==> config.mk <==
export PLATFORM = asap7
export DESIGN_NAME = traffic_light_monitor
export DESIGN_NICKNAME = d
export VERILOG_FILES = /design/src/rtl/traffic_light_pkg.sv /design/src/rtl/traffic_sat_counter.sv /design/src/rtl/traffic_light_monitor.sv
export SDC_FILE = /design/constraint.sdc
export NUM_CORES = 1
export LEC_CHECK = 0
export ABC_AREA = 1
export BUFFER_PORTS_ARGS = -buffer_cell BUFx2_ASAP7_75t_R
export CAP_MARGIN = 30
export CORE_MARGIN = 1
export CORE_UTILIZATION = 63
export CORNER = BC
export DETAILED_ROUTE_END_ITERATION = 8
export PLACE_DENSITY_LB_ADDON = 0.25
export REMOVE_ABC_BUFFERS = 1
export SLEW_MARGIN = 15
export SYNTH_ARGS = -nofsm -noshare
export SYNTH_HDL_FRONTEND = slang
export SYNTH_HIERARCHICAL = 1
export SYNTH_MINIMUM_KEEP_SIZE = 0
export SYNTH_SLANG_ARGS = --single-unit
==> constraint.sdc <==
# times in ps, capacitances in fF
create_clock -name clk -period 730 [get_ports clk]
set_clock_uncertainty 15 [all_clocks]
set_input_delay 146 -clock clk [delete_from_list [all_inputs] [get_ports clk]]
set_output_delay 146 -clock clk [all_outputs]
set_load 2 [all_outputs]
==> src/rtl/traffic_light_pkg.sv <==
// Shared definitions for the intersection lamp interface: lamp codes, phase
// encodings, monitor states, dwell-counter ops and default minimum dwells.
package traffic_light_pkg;

  localparam int unsigned LAMP_W  = 4;
  localparam int unsigned PHASE_W = 2;

  localparam logic [LAMP_W-1:0] LAMP_RED = 4'b1000;
  localparam logic [LAMP_W-1:0] LAMP_YEL = 4'b0100;
  localparam logic [LAMP_W-1:0] LAMP_GRN = 4'b0010;
  localparam logic [LAMP_W-1:0] LAMP_OFF = 4'b1111;

  localparam logic [PHASE_W-1:0] PH_RED  = 2'b00;
  localparam logic [PHASE_W-1:0] PH_YEL  = 2'b01;
  localparam logic [PHASE_W-1:0] PH_GRN  = 2'b10;
  localparam logic [PHASE_W-1:0] PH_NONE = 2'b11;

  // Minimum dwell defaults, shared with the controller
  localparam int unsigned DEF_RED_MIN = 10;
  localparam int unsigned DEF_YEL_MIN = 1;
  localparam int unsigned DEF_GRN_MIN = 4;
  localparam int unsigned DEF_CNT_W   = 8;

  typedef enum logic [2:0] {
    ST_IDLE,
    ST_RED,
    ST_YEL,
    ST_GRN,
    ST_FAULT
  } mon_state_e;

  typedef enum logic [1:0] {
    CNT_HOLD,
    CNT_ZERO,
    CNT_ONE,
    CNT_INC
  } cnt_op_e;

  // Phase shown on the output for a given monitor state
  function automatic logic [PHASE_W-1:0] state_to_phase(input mon_state_e s);
    case (s)
      ST_RED:  return PH_RED;
      ST_YEL:  return PH_YEL;
      ST_GRN:  return PH_GRN;
      default: return PH_NONE;
    endcase
  endfunction

  // Colour state for a lamp code; non-colour codes map to FAULT
  function automatic mon_state_e lamp_to_state(input logic [LAMP_W-1:0] code);
    case (code)
      LAMP_RED: return ST_RED;
      LAMP_YEL: return ST_YEL;
      LAMP_GRN: return ST_GRN;
      default:  return ST_FAULT;
    endcase
  endfunction

endpackage

==> src/rtl/traffic_sat_counter.sv <==
// Saturating up-counter with clear-to-0, clear-to-1, increment and hold.
// Ports: i_clk, i_rst (async, active-high), i_op (counter operation),
//        o_count (current value, sticks at all-ones).
module traffic_sat_counter
  import traffic_light_pkg::*;
#(
  parameter int unsigned W = 8
) (
  input  logic         i_clk,
  input  logic         i_rst,
  input  cnt_op_e      i_op,
  output logic [W-1:0] o_count
);

  logic [W-1:0] r_count;

  always_ff @(posedge i_clk or posedge i_rst) begin
    if (i_rst) begin
      r_count <= '0;
    end else begin
      case (i_op)
        CNT_ZERO: r_count <= '0;
        CNT_ONE:  r_count <= W'(1);
        CNT_INC:  if (r_count != '1) r_count <= r_count + W'(1);
        default:  r_count <= r_count;
      endcase
    end
  end

  assign o_count = r_count;

endmodule

==> src/rtl/traffic_light_monitor.sv <==
// Lamp-bus monitor: registers the one-hot lamp bus, decodes the phase, tracks
// per-phase dwell and flags order, short-dwell and illegal-code errors.
// Ports: clk, res (async, active-high), en (0 freezes state), lamp (bus in),
//        err_clr (clears err_sticky); phase, dwell, cycle_cnt, seq_err,
//        short_err, code_err (1-cycle pulses), err_sticky.
module traffic_light_monitor
  import traffic_light_pkg::*;
#(
  parameter int unsigned RED_MIN = DEF_RED_MIN,
  parameter int unsigned YEL_MIN = DEF_YEL_MIN,
  parameter int unsigned GRN_MIN = DEF_GRN_MIN,
  parameter int unsigned CNT_W   = DEF_CNT_W
) (
  input  logic               clk,
  input  logic               res,
  input  logic               en,
  input  logic [LAMP_W-1:0]  lamp,
  input  logic               err_clr,
  output logic [PHASE_W-1:0] phase,
  output logic [CNT_W-1:0]   dwell,
  output logic [15:0]        cycle_cnt,
  output logic               seq_err,
  output logic               short_err,
  output logic               code_err,
  output logic               err_sticky
);

  mon_state_e          r_state;
  mon_state_e          w_state_nxt;
  mon_state_e          w_lamp_st;
  logic [LAMP_W-1:0]   r_lamp_q;
  logic [LAMP_W-1:0]   r_fault_code;
  logic [LAMP_W-1:0]   w_fault_code_nxt;
  logic [PHASE_W-1:0]  r_phase;
  logic [15:0]         r_cycle_cnt;
  logic                r_seq_err;
  logic                r_short_err;
  logic                r_code_err;
  logic                r_err_sticky;
  logic                w_seq_nxt;
  logic                w_short_nxt;
  logic                w_code_nxt;
  logic                w_cycle_inc;
  logic                w_is_succ;
  logic [31:0]         w_old_min;
  logic [CNT_W-1:0]    w_dwell;
  cnt_op_e             w_cnt_op;

  // Dwell counter
  traffic_sat_counter #(.W(CNT_W)) u_dwell (
    .i_clk   (clk),
    .i_rst   (res),
    .i_op    (w_cnt_op),
    .o_count (w_dwell)
  );

  // State register
  always_ff @(posedge clk or posedge res) begin
    if (res) r_state <= ST_IDLE;
    else     r_state <= w_state_nxt;
  end

  // Next-state, counter op and error decisions, all from the registered lamp
  always_comb begin
    w_state_nxt      = r_state;
    w_cnt_op         = CNT_HOLD;
    w_seq_nxt        = 1'b0;
    w_short_nxt      = 1'b0;
    w_code_nxt       = 1'b0;
    w_cycle_inc      = 1'b0;
    w_fault_code_nxt = r_fault_code;
    w_lamp_st        = lamp_to_state(r_lamp_q);
    w_is_succ        = (r_state == ST_RED && w_lamp_st == ST_YEL) ||
                       (r_state == ST_YEL && w_lamp_st == ST_GRN) ||
                       (r_state == ST_GRN && w_lamp_st == ST_RED);
    case (r_state)
      ST_RED:  w_old_min = 32'(RED_MIN);
      ST_YEL:  w_old_min = 32'(YEL_MIN);
      ST_GRN:  w_old_min = 32'(GRN_MIN);
      default: w_old_min = 32'd0;
    endcase

    if (en) begin
      if (r_lamp_q == LAMP_OFF) begin
        w_state_nxt = ST_IDLE;
        w_cnt_op    = CNT_ZERO;
      end else if (w_lamp_st == ST_FAULT) begin
        // Pulse once per distinct illegal code while faulted
        w_state_nxt      = ST_FAULT;
        w_cnt_op         = CNT_ZERO;
        w_fault_code_nxt = r_lamp_q;
        w_code_nxt       = (r_state != ST_FAULT) || (r_lamp_q != r_fault_code);
      end else begin
        case (r_state)
          ST_RED, ST_YEL, ST_GRN: begin
            if (w_lamp_st == r_state) begin
              w_cnt_op = CNT_INC;
            end else begin
              // Any colour change resynchronises to the new colour
              w_state_nxt = w_lamp_st;
              w_cnt_op    = CNT_ONE;
              if (w_is_succ) begin
                w_short_nxt = 32'(w_dwell) < w_old_min;
                w_cycle_inc = (r_state == ST_GRN);
              end else begin
                w_seq_nxt = 1'b1;
              end
            end
          end
          default: begin
            w_state_nxt = w_lamp_st;
            w_cnt_op    = CNT_ONE;
          end
        endcase
      end
    end
  end

  // Input stage, phase, counters and error flags
  always_ff @(posedge clk or posedge res) begin
    if (res) begin
      r_lamp_q     <= LAMP_OFF;
      r_fault_code <= LAMP_OFF;
      r_phase      <= PH_NONE;
      r_cycle_cnt  <= 16'd0;
      r_seq_err    <= 1'b0;
      r_short_err  <= 1'b0;
      r_code_err   <= 1'b0;
      r_err_sticky <= 1'b0;
    end else begin
      if (en) r_lamp_q <= lamp;
      r_fault_code <= w_fault_code_nxt;
      r_phase      <= state_to_phase(w_state_nxt);
      if (w_cycle_inc) r_cycle_cnt <= r_cycle_cnt + 16'd1;
      r_seq_err    <= w_seq_nxt;
      r_short_err  <= w_short_nxt;
      r_code_err   <= w_code_nxt;
      // A visible pulse sets the flag even when err_clr is high
      r_err_sticky <= r_seq_err | r_short_err | r_code_err |
                      (r_err_sticky & ~err_clr);
    end
  end

  assign phase      = r_phase;
  assign dwell      = w_dwell;
  assign cycle_cnt  = r_cycle_cnt;
  assign seq_err    = r_seq_err;
  assign short_err  = r_short_err;
  assign code_err   = r_code_err;
  assign err_sticky = r_err_sticky;

endmodule
==> results.py, run 1 <==
metrics = {
    "finish": {
        "fillers": 298,
        "final_nets": 371,
        "final_area_sq_um": 45.1,
        "area_growth_syn_to_layout_pct": 16.8,
        "antennaDiodeCount": 0,
        "fin_util_pct": 76.7,
        "drive_above_1_share_pct": 29.2,
        "stdcell_count": 419,
    },
    "clock_network": {
        "clk_pin_slew_worst_paths_ps": 28,
        "cts_buffers": 5,
        "root_buffer": "BUFx2",
        "clock_path_buffers": 2,
        "postCtsHoldBufs": 0,
        "ctsResizeCount": 0,
        "clkLatencyLatePin_ps": 39,
        "htree_num_levels": 2,
        "cts_setup_buffers": 0,
        "clock_sinks": 41,
        "cts_tree": "built",
    },
    "synthesis": {
        "synth.top_cell.area_share_pct": 40.3,
        "synthDominantAreaCellType": "DFFASRHQNx1",
        "synth_cell_types": 32,
        "synth_warnings": 33,
        "ys_top_cells_by_area": "DFFASRHQNx1, NOR2x1, NAND2x1, INVx1, XOR2x2",
        "yosysMostFrequentCell": "INVx1",
        "syn_area_sq_um": 38.6,
        "syn_inst": 285,
        "synth_ff_type": "DFFASRHQNx1",
        "avgSynthCellArea_sq_um": 0.135,
        "yosysSeqAreaShare_pct": 40.3,
        "synth_seq_cells": 41,
        "synth_commonest_cells": "INVx1, DFFASRHQNx1, NOR2x1",
        "async_reset_ff_share_pct": 100,
    },
    "run": {
        "drv_cap": 0,
    },
    "sta": {
        "setup_viol": 0,
        "final-hold-violation-count": 0,
        "fin_crit_ps": 310,
        "min_period_over_period_pct": 42.5,
        "drv_slew": 0,
        "setup_tns_ps": 0,
        "worstMarginPinSlew_ps": 67.8,
        "maxSlewHeadroom_pct": 78.8,
        "rsz0062_at_grt": "no",
        "max_freq_ghz": 3.22,
    },
    "setup_path": {
        "critPathTopFamily": "flip-flops",
        "crit_fanout": 4,
        "rr_startpoint": "r_lamp_q[3]",
        "cp-end-kind": "primary output",
        "path_buf_inv": 2,
        "r2r_slack_ps": 456,
        "slowest_delay_ps": 62,
        "rr_worst_depth": 10,
        "cp.arrival_ps": 149,
        "cp.depth": 2,
        "setup.worst_path.class": "reg -> out",
        "worstPathRequired_ps": 569,
        "crit_path_top_delay_cell": "DFFASRHQNx1",
        "path_cells": "INVx1 -> BUFx2",
        "critPathLaunchType": "flip-flop",
        "worstReg2RegEnd": "u_dwell/o_count[3]",
    },
    "worst_hold_path": {
        "min_to": "err_sticky",
        "min_path_type": "reg -> reg",
        "min_path_cells": 1,
        "hold_start": "err_sticky",
    },
    "floorplan": {
        "start_util_pct": 65.6,
        "die_x_um": 9.83,
        "io_pins": 38,
        "die_h_um": 9.83,
        "die-area_sq_um": 96.6,
        "rows": 28,
        "core_area_sq_um": 58.8,
    },
    "power": {
        "ir_worst_vdd_v": 0.00119,
        "p_per_area_mw_per_mm2": 3790,
        "power_leakage_uw": 0.0238,
    },
    "global_routing": {
        "grt_first_pass_wirelength_um": 1010,
        "grt_pass1_vias": 2326,
        "gr-total-overflow": 0,
        "gr-usage-all-layers_pct": 7.85,
        "grt_max_degree": 19,
    },
    "detailed_routing": {
        "drt_wl_total_um": 580,
        "drc": 0,
        "routedWlPerCell_um": 1.38,
        "drtPass1Iterations": 3,
        "drtIter0Drc": 52,
        "antenna_left": 0,
        "num_vias": 2428,
        "vias_per_cell": 5.79,
    },
    "placed_design": {
        "hpwl_um": 488,
        "dpl_cell_area_sq_um": 44.4,
        "port_buffers": 37,
        "dp_cells": 412,
        "gp_congestion": 0.549,
    },
    "status": {
        "status": "finished clean",
    },
}
[worst max path at each step]
stage	start	end	slack, ps
5_1_grt	u_dwell/o_count[1]	dwell[1]	415
3_3_place_gp	en	u_dwell/o_count[5]	397
4_1_cts	u_dwell/o_count[1]	dwell[1]	419
3_5_place_dp	en	u_dwell/o_count[5]	393
2_1_floorplan	en	u_dwell/o_count[4]	448
6_report	u_dwell/o_count[1]	dwell[1]	420
[layout by cell type (no fill, tap or decap), types with 2 or more instances in the layout]
| cell | n |
|---|---|
| AND2x2 | 9 |
| AND3x1 | 9 |
| AO21x1 | 8 |
| AOI21x1 | 13 |
| BUFx12 | 2 |
| BUFx2 | 42 |
| DFFASRHQNx1 | 41 |
| INVx1 | 44 |
| INVx2 | 6 |
| INVx3 | 3 |
| NAND2x1 | 35 |
| NAND2x2 | 11 |
| NAND3x1 | 2 |
| NOR2x1 | 36 |
| NOR2x2 | 7 |
| NOR3x1 | 5 |
| OA21x2 | 6 |
| OAI21x1 | 16 |
| OR2x2 | 2 |
| OR4x1 | 2 |
| TIEHIx1 | 41 |
| XNOR2x2 | 3 |
| XOR2x2 | 12 |
[stage by stage]
| stage | hold WS, ps | power (uW) | worst slack [ps] |
|---|---|---|---|
| detailed placement | 25.2 | 126 | 393 |
| finish | 24.5 | 171 | 420 |
| floorplan | 21.9 | 117 | 448 |
| global route | 26.8 | 176 | 415 |
| CTS | 25.4 | 171 | 419 |
| global placement | 23.1 | 125 | 397 |
[cell families after synthesis]
logic type                Yosys count  synth area share, %
and+or+nand+nor                   122                 32.0
buffers and inverters              60                 8.35
AOI/OAI and AO/OA                  45                 12.9
DFF                                41                 40.3
xor gates and xnor gates           15                 6.23
other                               2                0.227
[power breakdown]
group / internal (uW) / switching (uW)
logic: 20.2 / 27.3
clock network: 19.3 / 27.4
registers: 68.1 / 8.29
[area by class of cell]
type                    count  area, sq um  share of cell area [%]
clock buffers               6        0.598                    1.33
clock inverters             1       0.0729                   0.162
inverters                  53         2.51                    5.56
multi-input cells         182         19.7                    43.8
flip-flops and latches     41         15.5                    34.5
well taps                  56         1.63                    3.62
tie cells                  41         1.79                    3.98
repair buffers             39         3.19                    7.08
[state kept, by name, indices dropped and copies added (netlist names)]
register / flops
seq_err: 1
short_err: 1
r_fault_code: 4
r_lamp_q: 4
u_dwell/o_count: 8
code_err: 1
r_state: 3
cycle_cnt: 16
phase: 2
err_sticky: 1
[layer usage]
layer,track usage [%],wire (um)
M3,15.9,292
M4,2.79,52
M6,0,0
M7,0,0
M2,17.8,223
M5,1.91,12
Note: power is estimated with default switching activity, not from simulation.
==> run 2: changes to the inputs <==
Settings changed: ABC_AREA 1 to 0, CORE_UTILIZATION 63 to 58.
Clock period 730 ps to 300 ps, I/O delays scaled along.
==> run 2 against run 1 <==
Clock power grew to 3.0 times the previous value. Sequential share of layout area increased by 2.4 points. Power rose to 2.6 times the previous value. Combinational power rose by 140%. First-iteration DRC count increased by 35%. Critical path depth up 6. Sequential cell count unchanged. Synthesized cell count down 9.5%. Routed wire length is 0.34% lower. Die area about the same. Final cell count fell by 5.7%.
==> results.py, run 2 <==
metrics = {
    "status": {
        "status": "finished clean",
    },
    "global_routing": {
        "grt_pass1_vias": 2289,
        "gr-total-overflow": 0,
        "gr-usage-all-layers_pct": 7.76,
        "grt_max_degree": 20,
        "grt_first_pass_wirelength_um": 996,
    },
    "floorplan": {
        "die_h_um": 9.82,
        "die-area_sq_um": 96.5,
        "io_pins": 38,
        "start_util_pct": 60.4,
        "core_area_sq_um": 58.8,
        "die_x_um": 9.82,
        "rows": 28,
    },
    "power": {
        "p_sw_share_pct": 32.9,
        "power_leakage_uw": 0.0213,
        "p_per_area_mw_per_mm2": 10500,
        "power.total_uw": 443,
        "combPwrFrac_pct": 25.7,
        "power_frac_seq_pct": 42.8,
        "clockPowerShare_pct": 31.5,
        "power.switching_uw": 145,
        "p_int_uw": 297,
        "ir_worst_vdd_v": 0.00301,
    },
    "synthesis": {
        "syn_area_sq_um": 35.5,
        "avgSynthCellArea_sq_um": 0.138,
        "syn_inst": 258,
        "ys_top_cells_by_area": "DFFASRHQNx1, INVx1, OR3x1, XNOR2x2, OA21x2",
        "synthDominantAreaCellType": "DFFASRHQNx1",
        "yosysMostFrequentCell": "INVx1",
        "synth_seq_cells": 41,
        "synth_commonest_cells": "INVx1, DFFASRHQNx1, OR3x1",
        "synth_cell_types": 35,
        "async_reset_ff_share_pct": 100,
        "synth_warnings": 33,
        "synth.top_cell.area_share_pct": 43.8,
        "yosysSeqAreaShare_pct": 43.8,
        "synth_ff_type": "DFFASRHQNx1",
    },
    "setup_path": {
        "startpoint": "r_lamp_q[2]",
        "cp-end-kind": "flip-flop",
        "worstPathRequired_ps": 321,
        "crit_fanout": 9,
        "r2r_slack_ps": 25,
        "rr_startpoint": "r_lamp_q[2]",
        "rr_worst_depth": 8,
        "setup.worst_path.class": "reg -> reg",
        "cp.arrival_ps": 297,
        "critPathLaunchType": "flip-flop",
        "worstReg2RegEnd": "u_dwell/o_count[4]",
    },
    "detailed_routing": {
        "drtIter0Drc": 70,
        "routedWlPerCell_um": 1.46,
        "num_vias": 2471,
        "wl_m2_um": 214,
        "vias_per_cell": 6.26,
        "antenna_left": 0,
        "wl_m3_um": 287,
        "drtPass1Iterations": 3,
        "route.m4.wl_um": 53,
        "drt_wl_total_um": 578,
        "drc": 0,
    },
    "sta": {
        "max_freq_ghz": 3.63,
        "setup_viol": 0,
        "setup_tns_ps": 0,
        "maxSlewHeadroom_pct": 55.7,
        "worstMarginPinSlew_ps": 142,
        "timing.hold.ws_ps": 12.4,
        "drv_slew": 0,
        "fin_crit_ps": 275,
        "rsz0062_at_grt": "no",
        "final-hold-violation-count": 0,
        "min_period_over_period_pct": 91.8,
    },
    "run": {
        "drv_cap": 0,
    },
    "finish": {
        "mostFrequentLayoutCells": "INVx1, BUFx2, DFFASRHQNx1, TIEHIx1, OR3x1",
        "largest_reg_flops": 16,
        "antennaDiodeCount": 0,
        "final_nets": 346,
        "drive_above_1_share_pct": 30.7,
        "area_growth_syn_to_layout_pct": 18.7,
        "stdcell_count": 395,
        "final_common_cell": "INVx1",
    },
    "placed_design": {
        "gp_congestion": 0.584,
        "hpwl_um": 466,
        "dp_cells": 387,
        "port_buffers": 37,
    },
    "worst_hold_path": {
        "min_path_type": "in -> async",
    },
    "clock_network": {
        "cts_buffers": 5,
        "clock_path_buffers": 2,
        "cts_setup_buffers": 0,
        "htree_num_levels": 2,
        "postCtsHoldBufs": 0,
        "clkLatencyLatePin_ps": 40,
        "root_buffer": "BUFx2",
        "clock_sinks": 41,
        "cts_tree": "built",
        "clk_pin_slew_worst_paths_ps": 27,
        "ctsResizeCount": 0,
    },
}
## run 2: how the worst max path moves through the flow
stage | endpoint | depth (start not counted)
final | u_dwell/o_count[4] | 8
after global routing | u_dwell/o_count[4] | 8
after CTS | u_dwell/o_count[4] | 8
after detailed placement | u_dwell/o_count[4] | 8
after global placement | u_dwell/o_count[4] | 8
after floorplan | u_dwell/o_count[4] | 8
## run 2: critical path, cell delays in order (launching register included)
cell,delay (ps)
DFFASRHQNx1,66
AO21x1,23
OA211x2,26
OA21x2,17
AND3x1,15
OAI22x1,22
NOR2x1,34
OR3x1,27
OA211x2,25
## run 2: final cells by class
type / instances / area, sq um
fillers: 309 / 16.7
tie cells: 41 / 1.79
well taps: 56 / 1.63
multi-input cells: 152 / 16.5
inverters: 51 / 2.26
flip-flops and latches: 41 / 15.5
clock inverters: 1 / 0.0875
clock buffers: 7 / 0.831
repair buffers: 46 / 3.48
## run 2: power groups by stage
stage	combinational, uW	clock (uW)	sequential [uW]
6_report	114	139	190
5_1_grt	119	145	191
4_1_cts	113	140	190
3_5_place_dp	113	0	195
3_3_place_gp	113	0	194
2_1_floorplan	86.4	0	197
## run 2: kinds of logic (layout without fill, tap and decap cells)
| group | count (synthesis) | after routing | synth area share (%) |
|---|---|---|---|
| compound gates | 42 | 42 | 13.6 |
| xor+xnor | 18 | 18 | 8.30 |
| buf+inv | 63 | 105 | 9.53 |
| flops | 41 | 41 | 43.8 |
| other cells | 2 | 41 | 0.247 |
| simple gates | 92 | 92 | 24.6 |
## run 2: metrics by stage
stage                     util (%)  area (sq um)  setup slack, ps
final                         71.6          42.1             24.7
after global routing          71.6          42.1             16.9
after CTS                     71.6          42.1             26.3
after detailed placement      70.1          41.2             30.6
after global placement        70.1          41.2             34.1
after floorplan                  -          36.1             28.9
## run 2: metal layers
| layer | global-route usage, % | share of wire [%] | up-vias |
|---|---|---|---|
| M4 | 2.37 | 9.2 | 24 |
| M3 | 15.4 | 50 | 136 |
| M5 | 2.69 | 4.0 | 0 |
| M1 | - | - | 965 |
| M6 | 0 | 0 | 0 |
| M7 | 0 | 0 | - |
| M2 | 17.5 | 37 | 1346 |
==> run 3: changes to the inputs <==
Settings changed: MAX_ROUTING_LAYER set to M5.
==> run 3 against run 2 <==
Final cell count stayed put. Via count fell by 0.36%. Critical path type unchanged. Sequential cell count unchanged. Critical path depth unchanged. Hold slack improved by 1.4 ps. Utilization fell by 0.40 points. Design area is 0.55% lower.
==> results.py, run 3 (synthesis results as in run 2) <==
metrics = {
    "clock_network": {
        "postCtsHoldBufs": 0,
        "clock_path_buffers": 2,
        "cts_tree": "built",
        "clk_pin_slew_worst_paths_ps": 25,
        "cts_setup_buffers": 0,
        "clock_sinks": 41,
        "clkLatencyLatePin_ps": 39,
        "root_buffer": "BUFx2",
        "cts_buffers": 5,
        "ctsResizeCount": 0,
        "htree_num_levels": 2,
    },
    "detailed_routing": {
        "drc": 0,
        "drtPass1Iterations": 2,
        "route.m4.wl_um": 52,
        "vias_per_cell": 6.23,
        "antenna_left": 0,
        "routedWlPerCell_um": 1.45,
        "wl_m2_um": 209,
        "wl_m3_um": 292,
        "drt_wl_total_um": 574,
        "num_vias": 2462,
        "drtIter0Drc": 46,
    },
    "setup_path": {
        "r2r_slack_ps": 24,
        "worstPathRequired_ps": 320,
        "setup.worst_path.class": "reg -> reg",
        "crit_fanout": 9,
        "cp-end-kind": "flip-flop",
        "cp.arrival_ps": 296,
        "critPathLaunchType": "flip-flop",
    },
    "global_routing": {
        "grt_first_pass_wirelength_um": 977,
        "gr-total-overflow": 0,
        "gr-usage-all-layers_pct": 10.0,
        "grt_pass1_vias": 2267,
        "grt_max_degree": 20,
    },
    "placed_design": {
        "dpl_worst_slack_ps": 30.6,
        "port_buffers": 37,
        "gp_congestion": 0.599,
        "hpwl_um": 468,
    },
    "sta": {
        "drv_slew": 0,
        "rsz0062_at_grt": "no",
        "final-hold-violation-count": 0,
        "maxSlewHeadroom_pct": 55.2,
        "max_freq_ghz": 3.62,
        "min_period_over_period_pct": 92.0,
        "setup_ws_ps": 24.0,
        "setup_tns_ps": 0,
        "worstMarginPinSlew_ps": 143,
        "setup_viol": 0,
        "timing.hold.ws_ps": 13.8,
        "fin_crit_ps": 276,
    },
    "worst_hold_path": {
        "min_path_type": "in -> async",
    },
    "floorplan": {
        "die-area_sq_um": 96.5,
        "rows": 28,
        "start_util_pct": 60.4,
        "die_h_um": 9.82,
        "io_pins": 38,
        "die_x_um": 9.82,
        "core_area_sq_um": 58.8,
    },
    "finish": {
        "final_nets": 346,
        "regArea_sq_um": 15.5,
        "mostFrequentLayoutCells": "INVx1, BUFx2, DFFASRHQNx1, TIEHIx1, OR3x1",
        "area_growth_syn_to_layout_pct": 18.0,
        "fillers": 333,
        "antennaDiodeCount": 0,
        "multi_input_area_sq_um": 16.5,
        "drive_above_1_share_pct": 30.7,
        "final_common_cell": "INVx1",
        "fin_util_pct": 71.2,
        "largest_reg_flops": 16,
    },
    "power": {
        "p_per_area_mw_per_mm2": 9830,
        "power.total_uw": 412,
        "ir_worst_vdd_v": 0.00250,
        "power_leakage_uw": 0.0210,
    },
    "status": {
        "status": "finished clean",
    },
    "run": {
        "drv_cap": 0,
    },
}
## run 3: cell type report
type | instances | area share (%)
Tie cell | 41 | 4.28
Tap cell | 56 | 3.90
Clock inverter | 1 | 0.174
Sequential cell | 41 | 37.1
Clock buffer | 7 | 1.46
Inverter | 51 | 5.40
Timing Repair Buffer | 46 | 8.32
Multi-Input combinational cell | 152 | 39.3
## run 3: path summary, 6_finish.rpt
| path | from | to | depth (start not counted) |
|---|---|---|---|
| hold reg to reg | u_dwell/o_count[7] | u_dwell/o_count[7] | 1 |
| min in group clk | lamp[1] | r_lamp_q[1] | 2 |
| setup reg to reg | r_lamp_q[1] | u_dwell/o_count[4] | 8 |
| hold / removal | res | u_dwell/o_count[2] | 2 |
| max in group asynchronous | res | cycle_cnt[8] | 3 |
| setup / recovery | r_lamp_q[1] | u_dwell/o_count[4] | 8 |
## run 3: routing by layer
layer	share of wire, %	track usage (%)
M2	36	17.5
M3	51	15.7
M4	9.1	1.96
M5	3.5	2.56
M6	0	-
M7	0	-
## run 3: power by group
group          leakage [uW]  total [uW]  switching [uW]  internal (uW)
registers           0.00472         190            17.7            172
clock network      0.000462         108            64.6           43.5
logic                0.0159         114            58.5           55.3
## run 3: worst max-delay path: stages, from the launching register on
cell	delay, ps
DFFASRHQNx1	62
INVx1	22
OR5x1	34
OA21x2	13
AND3x1	15
OAI22x1	22
NOR2x1	34
OR3x1	27
OA211x2	25
## run 3: per-stage QoR
step / std cells / instance area, sq um
3_5_place_dp: 387 / 41.2
6_report: 395 / 41.9
2_1_floorplan: 285 / 36.1
4_1_cts: 395 / 41.9
5_1_grt: 395 / 41.9
3_3_place_gp: 387 / 41.2
